### src/rtl/mux_2x1_rr_arbiter_if.sv
// Requester/downstream bundle for the 2:1 round-robin arbiter.
// master drives the requests and downstream ready; slave is the arbiter.
interface mux_2x1_rr_arbiter_if #(
   parameter int unsigned WIDTH = 8
);
   logic             req0;
   logic [WIDTH-1:0] i0;
   logic             last0;
   logic             req1;
   logic [WIDTH-1:0] i1;
   logic             last1;
   logic             out_ready;
   logic             gnt0;
   logic             gnt1;
   logic             s0;
   logic [WIDTH-1:0] y;
   logic             out_valid;

   modport master (
      output req0, i0, last0, req1, i1, last1, out_ready,
      input  gnt0, gnt1, s0, y, out_valid
   );

   modport slave (
      input  req0, i0, last0, req1, i1, last1, out_ready,
      output gnt0, gnt1, s0, y, out_valid
   );
endinterface

### src/rtl/mux_2x1_rr_arbiter.sv
// Packet-aware 2:1 round-robin arbiter driving a shared data mux.
// A grant is held until the owner's LAST beat or MAX_BEATS accepted beats.
module mux_2x1_rr_arbiter #(
   parameter int unsigned WIDTH     = 8,
   parameter int unsigned MAX_BEATS = 16
) (
   input logic                   clk,
   input logic                   rst,
   mux_2x1_rr_arbiter_if.slave   bus
);

   localparam int unsigned CNT_W = 8;
   localparam logic [CNT_W-1:0] LAST_CNT = CNT_W'(MAX_BEATS - 1);

   typedef enum logic [1:0] {
      IDLE = 2'd0,
      OWN0 = 2'd1,
      OWN1 = 2'd2
   } state_t;

   state_t           state_q;
   state_t           state_d;
   logic             gnt0_q;
   logic             gnt1_q;
   logic             s0_q;
   logic             pri_q;
   logic [CNT_W-1:0] cnt_q;

   logic             gnt0_d;
   logic             gnt1_d;
   logic             s0_d;
   logic             pri_d;
   logic [CNT_W-1:0] cnt_d;

   logic             out_valid_c;
   logic             accept_c;
   logic             own_last_c;
   logic             release_c;
   logic [WIDTH-1:0] y_mux;

   // Handshake qualifiers shared by next-state and output logic
   always_comb begin
      out_valid_c = (gnt0_q & bus.req0) | (gnt1_q & bus.req1);
      accept_c    = out_valid_c & bus.out_ready;
      own_last_c  = gnt1_q ? bus.last1 : bus.last0;
      release_c   = accept_c & (own_last_c | (cnt_q == LAST_CNT));
      y_mux       = s0_q ? bus.i1 : bus.i0;
   end

   // State and registered outputs
   always_ff @(posedge clk or posedge rst) begin
      if (rst) begin
         state_q <= IDLE;
         gnt0_q  <= 1'b0;
         gnt1_q  <= 1'b0;
         s0_q    <= 1'b0;
         pri_q   <= 1'b0;
         cnt_q   <= '0;
      end else begin
         state_q <= state_d;
         gnt0_q  <= gnt0_d;
         gnt1_q  <= gnt1_d;
         s0_q    <= s0_d;
         pri_q   <= pri_d;
         cnt_q   <= cnt_d;
      end
   end

   // Next state: on release, the other requester is the only criterion
   always_comb begin
      state_d = state_q;
      case (state_q)
         IDLE: begin
            if (bus.req0 && bus.req1) begin
               state_d = pri_q ? OWN1 : OWN0;
            end else if (bus.req0) begin
               state_d = OWN0;
            end else if (bus.req1) begin
               state_d = OWN1;
            end
         end
         OWN0: begin
            if (release_c) begin
               state_d = bus.req1 ? OWN1 : IDLE;
            end
         end
         OWN1: begin
            if (release_c) begin
               state_d = bus.req0 ? OWN0 : IDLE;
            end
         end
         default: state_d = IDLE;
      endcase
   end

   // Next values of registered outputs, priority pointer and beat counter
   always_comb begin
      gnt0_d = (state_d == OWN0);
      gnt1_d = (state_d == OWN1);
      s0_d   = s0_q;
      pri_d  = pri_q;
      cnt_d  = cnt_q;
      if (state_d == OWN1) begin
         s0_d = 1'b1;
      end else if (state_d == OWN0) begin
         s0_d = 1'b0;
      end
      if (state_d != state_q) begin
         cnt_d = '0;
         if (state_d == OWN0) begin
            pri_d = 1'b1;
         end else if (state_d == OWN1) begin
            pri_d = 1'b0;
         end
      end else if (accept_c) begin
         cnt_d = cnt_q + CNT_W'(1);
      end
   end

   assign bus.gnt0      = gnt0_q;
   assign bus.gnt1      = gnt1_q;
   assign bus.s0        = s0_q;
   assign bus.out_valid = out_valid_c;
   assign bus.y         = y_mux;

   a_excl_gnt: assert property (@(posedge clk) disable iff (rst)
      !(gnt0_q && gnt1_q));

   a_gnt_state: assert property (@(posedge clk) disable iff (rst)
      (gnt0_q == (state_q == OWN0)) && (gnt1_q == (state_q == OWN1)));

   a_cnt_range: assert property (@(posedge clk) disable iff (rst)
      cnt_q <= LAST_CNT);

endmodule

### src/flat_wrapper.sv
// flat-port wrapper written by rule: the top's interface ports become plain ports
module mux_2x1_rr_arbiter_flat 
#(
   parameter int unsigned WIDTH     = 8,
   parameter int unsigned MAX_BEATS = 16
)
  (clk, rst, bus_req0, bus_i0, bus_last0, bus_req1, bus_i1, bus_last1, bus_out_ready, bus_gnt0, bus_gnt1, bus_s0, bus_y, bus_out_valid);
  mux_2x1_rr_arbiter_if #(.WIDTH(WIDTH)) bus_i ();
  input logic clk;
  input logic rst;
  input wire logic [$bits(bus_i.req0)-1:0] bus_req0;
  input wire logic [$bits(bus_i.i0)-1:0] bus_i0;
  input wire logic [$bits(bus_i.last0)-1:0] bus_last0;
  input wire logic [$bits(bus_i.req1)-1:0] bus_req1;
  input wire logic [$bits(bus_i.i1)-1:0] bus_i1;
  input wire logic [$bits(bus_i.last1)-1:0] bus_last1;
  input wire logic [$bits(bus_i.out_ready)-1:0] bus_out_ready;
  output wire logic [$bits(bus_i.gnt0)-1:0] bus_gnt0;
  output wire logic [$bits(bus_i.gnt1)-1:0] bus_gnt1;
  output wire logic [$bits(bus_i.s0)-1:0] bus_s0;
  output wire logic [$bits(bus_i.y)-1:0] bus_y;
  output wire logic [$bits(bus_i.out_valid)-1:0] bus_out_valid;
  assign bus_i.req0 = bus_req0;
  assign bus_i.i0 = bus_i0;
  assign bus_i.last0 = bus_last0;
  assign bus_i.req1 = bus_req1;
  assign bus_i.i1 = bus_i1;
  assign bus_i.last1 = bus_last1;
  assign bus_i.out_ready = bus_out_ready;
  assign bus_gnt0 = bus_i.gnt0;
  assign bus_gnt1 = bus_i.gnt1;
  assign bus_s0 = bus_i.s0;
  assign bus_y = bus_i.y;
  assign bus_out_valid = bus_i.out_valid;
  mux_2x1_rr_arbiter #(.WIDTH(WIDTH), .MAX_BEATS(MAX_BEATS)) u_core (.clk(clk), .rst(rst), .bus(bus_i));
endmodule
### config.mk
export PLATFORM = asap7
export DESIGN_NAME = mux_2x1_rr_arbiter_flat
export DESIGN_NICKNAME = d
export VERILOG_FILES = /design/src/rtl/mux_2x1_rr_arbiter_if.sv /design/src/rtl/mux_2x1_rr_arbiter.sv /design/src/flat_wrapper.sv
export SDC_FILE = /design/constraint.sdc
export NUM_CORES = 1
export LEC_CHECK = 0
export ABC_AREA = 1
export BUFFER_PORTS_ARGS = -buffer_cell BUFx2_ASAP7_75t_R
export CORE_MARGIN = 0.75
export CORE_UTILIZATION = 51
export CORNER = BC
export CTS_CLUSTER_DIAMETER = 50
export CTS_CLUSTER_SIZE = 30
export DETAILED_ROUTE_END_ITERATION = 8
export GPL_TIMING_DRIVEN = 0
export PLACE_DENSITY = 0.84
export SETUP_SLACK_MARGIN = 10.0
export SLEW_MARGIN = 15
export SYNTH_ARGS = -nofsm -noshare
export SYNTH_HDL_FRONTEND = slang
export SYNTH_SLANG_ARGS = --single-unit
### constraint.sdc
# times in ps, capacitances in fF
create_clock -name clk -period 650 [get_ports clk]
set_clock_uncertainty 20 [all_clocks]
set_input_delay 32.5 -clock clk [delete_from_list [all_inputs] [get_ports clk]]
set_output_delay 32.5 -clock clk [all_outputs]
set_load 1 [all_outputs]
==> results of run 1 <==
-- power by group through the flow --
stage	combinational, mW	clock [mW]	sequential, mW
after floorplan	0.0927	0	0.0339
after global placement	0.114	0	0.0343
after detailed placement	0.116	0	0.0344
after CTS	0.116	0.0229	0.0338
after global routing	0.121	0.0240	0.0342
final	0.115	0.0228	0.0337
-- layout make-up --
class | instances | area (um2)
tie | 12 | 0.525
sequential | 12 | 4.55
multi-input combinational | 74 | 8.03
timing repair buffer | 35 | 2.55
inverter | 12 | 0.642
fill | 148 | 8.28
buffer | 4 | 0.510
tap | 38 | 1.11
clock buffer | 4 | 0.394
-- worst register-to-register path, delay by kind of cell, from the launching register on --
family	cells	stage delay [ps]
AOI/OAI and AO/OA	4	92
DFF	1	55
buffers and inverters	3	49
and+or+nand+nor	2	25
-- synth_stat cells (all sizes together) --
| cell | number | area [um2] |
|---|---|---|
| AO21 | 9 | 0.787 |
| OAI21 | 3 | 0.350 |
| INV | 12 | 0.642 |
| NAND3 | 1 | 0.160 |
| AND3 | 2 | 0.175 |
| OA211 | 1 | 0.117 |
| XNOR2 | 3 | 0.481 |
| AND2 | 11 | 0.962 |
| TIEHI | 1 | 0.0437 |
| BUF | 4 | 0.510 |
| NOR3 | 8 | 1.28 |
| NAND2 | 15 | 1.43 |
| DFFASRHQN | 12 | 4.55 |
| OA21 | 2 | 0.204 |
| NOR2 | 9 | 0.787 |
| AOI21 | 7 | 0.816 |
| XOR2 | 3 | 0.481 |
-- sequential cells by signal (all words and copies together), names as in the netlist --
name / cells
u_core.bus.s0: 1
u_core.cnt_q: 8
u_core.bus.gnt1: 1
u_core.state_q: 1
u_core.pri_q: 1
-- cells in the final DEF (no fill, tap or decap), drive strengths merged, types with 7 or more instances in the layout --
cell type and count:
BUF 43, TIEHI 12, NOR2 9, AND2 11
NAND2 15, DFFASRHQN 12, AOI21 7, NOR3 8
AO21 9, INV 12
-- cells by family (layout without fill, tap and decap cells) --
family	Yosys count	in the layout	synth area share [%]
AND/OR/NAND/NOR	46	46	34.8
AO/OA/AOI/OAI	22	22	16.5
buffers and inverters	16	55	8.36
flip-flops	12	12	33.0
XOR/XNOR	6	6	6.98
other	1	12	0.317
-- routing by layer --
metal | share of wire [%] | routed length, um | vias to the layer above
M7 | 0 | 0 | -
M6 | 0 | 0 | 0
M5 | 6.4 | 15 | 0
M4 | 7.7 | 18 | 28
M3 | 52 | 123 | 57
M2 | 33 | 77 | 517
M1 | - | - | 413
-- metrics by stage --
stage | power (mW) | setup WS (ps) | hold WS [ps]
global route | 0.179 | 396 | 8.89
floorplan | 0.127 | 427 | 13.6
detailed placement | 0.150 | 410 | 29.2
CTS | 0.173 | 407 | 7.73
global placement | 0.149 | 413 | 28.7
finish | 0.172 | 404 | 6.72
-- worst min-delay path by stage --
| stage | start | end | slack, ps | cells after the start |
|---|---|---|---|---|
| 6_report | rst | u_core.state_q[0] | 7 | 3 |
| 2_1_floorplan | rst | u_core.bus.gnt1 | 14 | 1 |
| 3_3_place_gp | rst | u_core.bus.gnt1 | 29 | 2 |
| 3_5_place_dp | rst | u_core.bus.gnt1 | 29 | 2 |
| 4_1_cts | rst | u_core.bus.gnt1 | 8 | 3 |
| 5_1_grt | rst | u_core.cnt_q[6] | 9 | 3 |
==> impl_metrics.env, run 1 <==
export IMPL_cp_top_family="compound AO/OA/AOI/OAI gates"
export IMPL_layout_cells_non_filler=191
export IMPL_cts_root_buffer="BUFx2"
export IMPL_p_int_mw=0.0945
export IMPL_synth_cell_type_count=22
export IMPL_clk_path_buf_depth=2
export IMPL_startpoint_type="flip-flop"
export IMPL_critPathCaptureType="flip-flop"
export IMPL_worstReg2RegEnd="u_core.cnt_q[1]"
export IMPL_drive_above_1_share_pct=44.4
export IMPL_fin_crit_sh_pct=37.8
export IMPL_ctsResizeCount=0
export IMPL_finalWirelength_um=235
export IMPL_hold_path_class="in2async"
export IMPL_syn_avg_cell_area_um2=0.134
export IMPL_hold_viol=0
export IMPL_seqPwrFrac_pct=19.6
export IMPL_io_pins=35
export IMPL_drc=0
export IMPL_clk_latency_ps=31
export IMPL_slowest_stage="DFFASRHQNx1"
export IMPL_design_core_area_um2=26.6
export IMPL_crit_cells=9
export IMPL_ff2ff_path_depth=9
export IMPL_outcome="complete, no violations"
export IMPL_cts_sinks=12
export IMPL_antenna_left=0
export IMPL_endpoint="u_core.cnt_q[1]"
export IMPL_drt_initial_drc_count=33
export IMPL_initial_utilization_pct=51.8
export IMPL_grt_use_total_pct=7.27
export IMPL_final_area_um2=18.3
export IMPL_ys_seq_area_share_pct=33.0
export IMPL_cts_tree="done"
export IMPL_sw_frac_of_total_pct=45.0
export IMPL_grt_pass1_wl_um=407
export IMPL_hpwl_um=196
export IMPL_fp_dieH_um=6.70
export IMPL_cts_hold_buf=1
export IMPL_p_leak_nw=9.13
export IMPL_area_growth_syn_to_layout_pct=32.9
export IMPL_crit_type="reg2reg"
export IMPL_finalNetCount=177
export IMPL_setup_viol=0
export IMPL_r2r_slack_ps=404
export IMPL_place_area_um2=17.8
export IMPL_synth_cells=103
export IMPL_p_sw_mw=0.0773
export IMPL_die_x_um=6.70
export IMPL_grtUsagem3_pct=16.0
export IMPL_cts_buffers=3
export IMPL_place_gp_congestion=0.498
export IMPL_dr_total_vias=1015
export IMPL_tns_ps=0
export IMPL_first_global_vias=1063
export IMPL_tightest_slew_ps=72.7
export IMPL_cp_max_fo=8
export IMPL_slowest_delay_ps=55
export IMPL_rows=19
export IMPL_startpoint="u_core.state_q[0]"
export IMPL_arrival_ps=251
export IMPL_fmax_mhz=4070
export IMPL_m2_usage_pct=14.3
export IMPL_grt_overflow_total=0
export IMPL_die_area_um2=44.8
export IMPL_antennaDiodeCount=0
export IMPL_gr_max_usage_layer="M3"
export IMPL_final_max_slew_viol_count=0
export IMPL_critical_path_buf_inv_count=3
export IMPL_cts_setup_buffers=0
export IMPL_wl_per_cell_um=1.23
export IMPL_cp_common_cell="AOI21x1"
export IMPL_syn_area_um2=13.8
export IMPL_cap_violations=0
export IMPL_maxSlewHeadroom_pct=77.3
export IMPL_fin_crit_ps=246
export IMPL_grt_util_m4_pct=2.84
export IMPL_critPathRequiredTime_ps=655
export IMPL_clkPwrFrac_pct=13.3
export IMPL_crit_chain="INVx2, NAND2x2, AOI21x1, INVx3, AOI21x1, AOI21x1, AOI21x1, BUFx6f, NOR3x1"
export IMPL_dpl_cell_count=186
export IMPL_port_buffers=34
export IMPL_power_share_combinational_pct=67.1
export IMPL_htree_levels=1
export IMPL_rsz0062_at_grt="false"
export IMPL_r2r_start="u_core.state_q[0]"
export IMPL_grt_start_max_net_pins=13
export IMPL_clk_pin_slew_ps=18
export IMPL_vias_per_cell=5.31
export IMPL_synth_seq_cells=12
export IMPL_synth_warnings=1
export IMPL_drt_pass1_iterations=2
export IMPL_peakVddDrop_uv=4470
export IMPL_p_per_area_mw_per_mm2=9380
export IMPL_fin_util_pct=68.9
Power figures use the tool's default switching activity.
==> run 2: changes to the inputs <==
--- a/config.mk
+++ b/config.mk
@@ -8,13 +8,13 @@
 export ABC_AREA = 1
 export BUFFER_PORTS_ARGS = -buffer_cell BUFx2_ASAP7_75t_R
 export CORE_MARGIN = 0.75
-export CORE_UTILIZATION = 51
+export CORE_UTILIZATION = 46
 export CORNER = BC
 export CTS_CLUSTER_DIAMETER = 50
 export CTS_CLUSTER_SIZE = 30
 export DETAILED_ROUTE_END_ITERATION = 8
 export GPL_TIMING_DRIVEN = 0
-export PLACE_DENSITY = 0.84
+export PLACE_DENSITY = 0.81
 export SETUP_SLACK_MARGIN = 10.0
 export SLEW_MARGIN = 15
 export SYNTH_ARGS = -nofsm -noshare
==> constraint.sdc (replaced) <==
# times in ps, capacitances in fF
create_clock -name clk -period 225 [get_ports clk]
set_clock_uncertainty 20 [all_clocks]
set_input_delay 11.25 -clock clk [delete_from_list [all_inputs] [get_ports clk]]
set_output_delay 11.25 -clock clk [all_outputs]
set_load 1 [all_outputs]
==> impl_metrics.env, run 2 (synthesis gave the netlist of run 1 again) <==
export IMPL_critPathRequiredTime_ps=229
export IMPL_port_buffers=34
export IMPL_clk_latency_ps=30
export IMPL_initial_utilization_pct=46.8
export IMPL_clk_pin_slew_ps=16
export IMPL_mostFrequentLayoutCells="40 x BUFx2, 17 x BUFx3, 12 x NAND2x1, 12 x DFFASRHQNx1, 12 x TIEHIx1"
export IMPL_cp_max_fo=8
export IMPL_hpwl_um=202
export IMPL_violations="hold timing"
export IMPL_drc=0
export IMPL_peakVddDrop_uv=17500
export IMPL_fin_crit_ps=213
export IMPL_io_pins=35
export IMPL_fmax_mhz=4700
export IMPL_grt_use_total_pct=6.81
export IMPL_pre_cts_slack_ps=-12.5
export IMPL_drt_initial_drc_count=33
export IMPL_cts_buffers=3
export IMPL_antennaDiodeCount=0
export IMPL_drive_above_1_share_pct=50.6
export IMPL_top_register="u_core.cnt_q"
export IMPL_antenna_left=0
export IMPL_area_growth_syn_to_layout_pct=43.8
export IMPL_htree_levels=1
export IMPL_slowest_stage="DFFASRHQNx1"
export IMPL_p_leak_nw=10.8
export IMPL_hold_ws_ps=-0.856
export IMPL_outcome="finished, violations left"
export IMPL_startpoint_type="flip-flop"
export IMPL_setup_viol=0
export IMPL_arrival_ps=217
export IMPL_drt_pass1_iterations=2
export IMPL_tightest_slew_ps=74.5
export IMPL_grt_start_max_net_pins=13
export IMPL_grt_pass1_wl_um=429
export IMPL_p_per_area_mw_per_mm2=27000
export IMPL_cts_root_buffer="BUFx2"
export IMPL_layout_commonest_cell="BUFx2"
export IMPL_rsz0062_at_grt="true"
export IMPL_cts_tree="done"
export IMPL_crit_chain="BUFx6f, INVx6, NAND2x2, AOI21x1, INVx3, AOI21x1, AOI21x1, AOI21x1, BUFx6f, NOR3x1"
export IMPL_hold_viol=6
export IMPL_cts_sinks=12
export IMPL_clk_path_buf_depth=2
export IMPL_maxSlewHeadroom_pct=76.7
export IMPL_first_global_vias=1081
export IMPL_wl_per_cell_um=1.35
export IMPL_design_core_area_um2=29.5
export IMPL_crit_type="reg2reg"
export IMPL_critPathCaptureType="flip-flop"
export IMPL_cp_common_cell="AOI21x1"
export IMPL_place_gp_congestion=0.486
export IMPL_r2r_slack_ps=12
export IMPL_largest_register_ffs=8
export IMPL_final_area_um2=19.8
export IMPL_finalWirelength_um=283
export IMPL_hold_path_class="in2async"
export IMPL_vias_per_cell=5.24
export IMPL_place_area_um2=17.9
export IMPL_dr_total_vias=1100
export IMPL_fin_crit_sh_pct=94.6
export IMPL_final_max_slew_viol_count=0
export IMPL_final_setup_worst_slack_ps=12.1
export IMPL_finalNetCount=195
export IMPL_grt_overflow_total=0
export IMPL_die_x_um=6.97
export IMPL_slowest_delay_ps=44
export IMPL_fp_dieH_um=6.97
export IMPL_total_power_mw=0.534
export IMPL_rows=20
export IMPL_die_area_um2=48.6
export IMPL_cap_violations=0
==> run 2: worst paths after layout <==
path                                       from         endpoint  cells after the start
max in group asynchronous                   rst  u_core.cnt_q[0]                      4
worst max register to register  u_core.bus.gnt1  u_core.cnt_q[0]                     10
worst min register to register     u_core.pri_q     u_core.pri_q                      3
worst max-delay path            u_core.bus.gnt1  u_core.cnt_q[0]                     10
min in group clk                       bus_req0     u_core.pri_q                      5
worst min-delay path                        rst    u_core.bus.s0                      4
==> run 2: repair_timing <==
item,4_1_cts,5_1_grt
setup buffers,5,12
endpoints found under the setup margin,11,8
endpoints found under the hold margin,12,0
hold buffers,2,0
pin swaps,2,4
resized for setup,0,1
==> run 2: stage by stage <==
step / std cells / setup TNS, ps / util, % / hold slack (ps)
after floorplan: 114 / 0 / - / -7.68
after global placement: 188 / -87.9 / 60.8 / 7.62
after detailed placement: 188 / -98.8 / 60.8 / 8.29
after CTS: 198 / 0 / 63.5 / 0.0563
after global routing: 210 / 0 / 67.3 / 0.458
final: 210 / 0 / 67.3 / -0.856
==> run 2: worst max-delay path, delay by kind of cell, from the launching register on <==
family | cells | cell delay, ps
AO/OA/AOI/OAI | 4 | 69
buffers and inverters | 4 | 50
flip-flops | 1 | 44
AND/OR/NAND/NOR | 2 | 18
==> run 2: area by class of cell <==
type                    instances  area [um2]
repair buffers                 53        4.11
multi-input cells              74        8.09
tie cells                      12       0.525
fillers                       136        9.64
clock buffers                   3       0.219
inverters                      12       0.642
flip-flops and latches         12        4.55
plain buffers                   4       0.510
well taps                      40        1.17
==> run 2: routing by layer <==
layer  track usage (%)  vias to the layer above  wire [um]
M1                   -                      448          -
M2                12.4                      577         91
M3                14.9                       61        150
M4                3.85                       14         29
M5                2.04                        0         11
M6                   0                        0          0
M7                   0                        -          0
==> run 2: power breakdown <==
part | total, mW | internal (mW) | switching (mW) | leakage [nW]
clock | 0.0426 | 0.0180 | 0.0245 | 0.130
sequential | 0.0945 | 0.0846 | 0.00986 | 1.27
combinational | 0.397 | 0.193 | 0.204 | 9.40
total | 0.534 | 0.296 | 0.239 | 10.8
==> run 3: changes to the inputs <==
--- a/config.mk
+++ b/config.mk
@@ -5,16 +5,16 @@
 export SDC_FILE = /design/constraint.sdc
 export NUM_CORES = 1
 export LEC_CHECK = 0
-export ABC_AREA = 1
 export BUFFER_PORTS_ARGS = -buffer_cell BUFx2_ASAP7_75t_R
 export CORE_MARGIN = 0.75
-export CORE_UTILIZATION = 46
+export CORE_UTILIZATION = 45
 export CORNER = BC
 export CTS_CLUSTER_DIAMETER = 50
 export CTS_CLUSTER_SIZE = 30
 export DETAILED_ROUTE_END_ITERATION = 8
 export GPL_TIMING_DRIVEN = 0
-export PLACE_DENSITY = 0.81
+export PLACE_DENSITY = 0.8
+export RECOVER_POWER = 25
 export SETUP_SLACK_MARGIN = 10.0
 export SLEW_MARGIN = 15
 export SYNTH_ARGS = -nofsm -noshare
==> impl_metrics.env, run 3 <==
export IMPL_outcome="complete, no violations"
export IMPL_total_power_mw=0.498
export IMPL_cts_sinks=12
export IMPL_rows=19
export IMPL_initial_utilization_pct=46.4
export IMPL_fill_cells=135
export IMPL_fin_util_pct=68.6
export IMPL_hpwl_um=197
export IMPL_final_setup_worst_slack_ps=8.12
export IMPL_critPathCaptureType="flip-flop"
export IMPL_slowest_delay_ps=52
export IMPL_cap_violations=0
export IMPL_synth_warnings=1
export IMPL_post_synth_top_area_cell="DFFASRHQNx1"
export IMPL_cp_max_fo=8
export IMPL_synth_comb_area_leader="simple AND/OR/NAND/NOR gates"
export IMPL_grt_pass1_wl_um=425
export IMPL_maxSlewHeadroom_pct=86.9
export IMPL_synth_seq_cells=12
export IMPL_clk_path_buf_depth=2
export IMPL_hold_path_class="in2reg"
export IMPL_sw_frac_of_total_pct=39.5
export IMPL_yosysTopAreaCellShare_pct=36.4
export IMPL_drive_above_1_share_pct=56.0
export IMPL_p_int_mw=0.301
export IMPL_layout_commonest_cell="BUFx2"
export IMPL_synthTopCellsByArea="DFFASRHQNx1 36%, AND2x2 9.8%, AO21x1 9.8%, OAI21x1 6.5%, AND3x2 3.3%"
export IMPL_power_share_combinational_pct=66.8
export IMPL_clkPwrFrac_pct=13.3
export IMPL_cts_tree="done"
export IMPL_design_core_area_um2=26.9
export IMPL_synth_xor_xnor_area_share_pct=5.14
export IMPL_die_x_um=6.77
export IMPL_rsz0062_at_grt="true"
export IMPL_p_leak_nw=10.0
export IMPL_first_global_vias=1057
export IMPL_peakVddDrop_uv=10400
export IMPL_fin_crit_sh_pct=96.4
export IMPL_slowest_stage="DFFASRHQNx1"
export IMPL_startpoint_type="flip-flop"
export IMPL_hold_ws_ps=1.27
export IMPL_pre_cts_slack_ps=-8.55
export IMPL_synth_cells=93
export IMPL_port_buffers=34
export IMPL_fp_dieH_um=6.77
export IMPL_min_delay_start="bus_out_ready"
export IMPL_r2r_start="u_core.bus.gnt1"
export IMPL_vias_per_cell=5.51
export IMPL_die_area_um2=45.8
export IMPL_antenna_left=0
export IMPL_setup_viol=0
export IMPL_io_pins=35
export IMPL_cts_buffers=3
export IMPL_synthTopCellsByCount="14 x AND2x2, 14 x AO21x1, 12 x DFFASRHQNx1"
export IMPL_finalNetCount=183
export IMPL_ys_seq_area_share_pct=36.4
export IMPL_crit_type="reg2reg"
export IMPL_largest_register_ffs=8
export IMPL_drt_pass1_iterations=4
export IMPL_hold_viol=0
export IMPL_wl_per_cell_um=1.34
export IMPL_synth_cell_type_count=29
export IMPL_critPathRequiredTime_ps=223
export IMPL_clk_pin_slew_ps=17
export IMPL_clk_latency_ps=31
export IMPL_synth_simple_area_share_pct=27.6
export IMPL_synthArstFlopShare_pct=100
export IMPL_antennaDiodeCount=0
export IMPL_htree_levels=1
export IMPL_p_sw_mw=0.197
export IMPL_ys_flop_type="DFFASRHQNx1"
export IMPL_tightest_slew_ps=41.8
export IMPL_ff_latch_area_um2=4.55
export IMPL_p_per_area_mw_per_mm2=27000
export IMPL_arrival_ps=215
export IMPL_multi_input_area_um2=6.97
export IMPL_grt_start_max_net_pins=13
export IMPL_dr_total_vias=1086
export IMPL_grt_use_total_pct=7.55
export IMPL_syn_area_um2=12.5
export IMPL_synth_compound_area_share_pct=22.7
export IMPL_drt_initial_drc_count=15
export IMPL_mostFrequentLayoutCells="45 x BUFx2, 14 x AO21x1, 13 x AND2x2"
export IMPL_drc=0
export IMPL_syn_avg_cell_area_um2=0.134
export IMPL_finalWirelength_um=264
export IMPL_area_growth_syn_to_layout_pct=47.8
export IMPL_crit_chain="BUFx3, AND2x4, AO21x1, OA211x2, BUFx6f, OAI21x1, AND3x2"
export IMPL_fmax_mhz=4610
export IMPL_top_register="u_core.cnt_q"
export IMPL_place_gp_congestion=0.510
export IMPL_cts_root_buffer="BUFx2"
export IMPL_final_max_slew_viol_count=0
export IMPL_grt_overflow_total=0
export IMPL_synth_fa_ha_area_share_pct=0
export IMPL_startpoint="u_core.bus.gnt1"
export IMPL_seqPwrFrac_pct=20.0
export IMPL_fin_crit_ps=217
## run 3: cell types whose count changed in the layout (fill, tap and decap cells not counted), moves of 3 or more
cell,change
AND3x2,+4
AO21x1,+5
AOI21x1,-6
BUFx2,+5
BUFx3,-8
NAND2x1,-8
NAND2x2,-3
NOR2x1,-9
NOR3x1,-7
OAI21x1,+4
## run 3: logic make-up (layout without fill, tap and decap cells)
kind of cell    Yosys count  in the layout
flops                    12             12
other cells               1             12
buf+inv                  13             68
simple gates             36             36
xor+xnor                  4              4
compound gates           27             27
## run 3: layer usage
| layer | wire (um) | track usage (%) |
|---|---|---|
| M2 | 89 | 14.3 |
| M3 | 135 | 17.1 |
| M4 | 32 | 2.13 |
| M5 | 7 | 3.11 |
| M6 | 0 | 0 |
| M7 | 0 | 0 |
## run 3: critical path: cells and delay by family (launching register included)
kind | cells | cell delay [ps]
AO/OA/AOI/OAI | 3 | 59
buffers and inverters | 2 | 34
AND/OR/NAND/NOR | 2 | 38
flip-flops | 1 | 52
## run 3: layout make-up
class	count	area share (%)
Multi-Input combinational cell	67	37.8
Tap cell	38	6.01
Sequential cell	12	24.7
Tie cell	12	2.85
Buffer	3	1.98
Clock buffer	4	2.13
Timing Repair Buffer	51	21.3
Inverter	10	3.32
## run 3: path summary, 6_finish.rpt
check / cells past startpoint / slack [ps] / end
min: 5 / 1 / u_core.cnt_q[0]
min reg2reg: 2 / 33 / u_core.cnt_q[7]
max reg2reg: 7 / 8 / u_core.cnt_q[7]
max in group asynchronous: 5 / 173 / u_core.cnt_q[3]
max: 7 / 8 / u_core.cnt_q[7]
min in group asynchronous: 5 / 1 / u_core.bus.gnt1
## run 3: metrics by stage
step	setup TNS [ps]	instance area [um2]	cells
detailed placement	-45.1	16.5	176
CTS	0	17.9	191
global placement	-41.6	16.5	176
floorplan	0	13.0	104
finish	0	18.4	197
global route	0	18.4	197
## run 3: what timing repair did
| item | CTS | global route |
|---|---|---|
| setup buffers | 4 | 6 |
| endpoints found under the setup margin | 11 | 10 |
| hold buffers | 7 | 0 |
| hold endpoints to repair | 18 | 0 |
| pin swaps | 5 | 6 |
| resized for setup | 1 | 0 |
## run 3: power groups by stage
stage | clock, mW | sequential [mW] | combinational, mW
finish | 0.0660 | 0.0994 | 0.332
global route | 0.0692 | 0.100 | 0.348
CTS | 0.0667 | 0.101 | 0.302
detailed placement | 0 | 0.106 | 0.277
global placement | 0 | 0.106 | 0.274
floorplan | 0 | 0.104 | 0.213
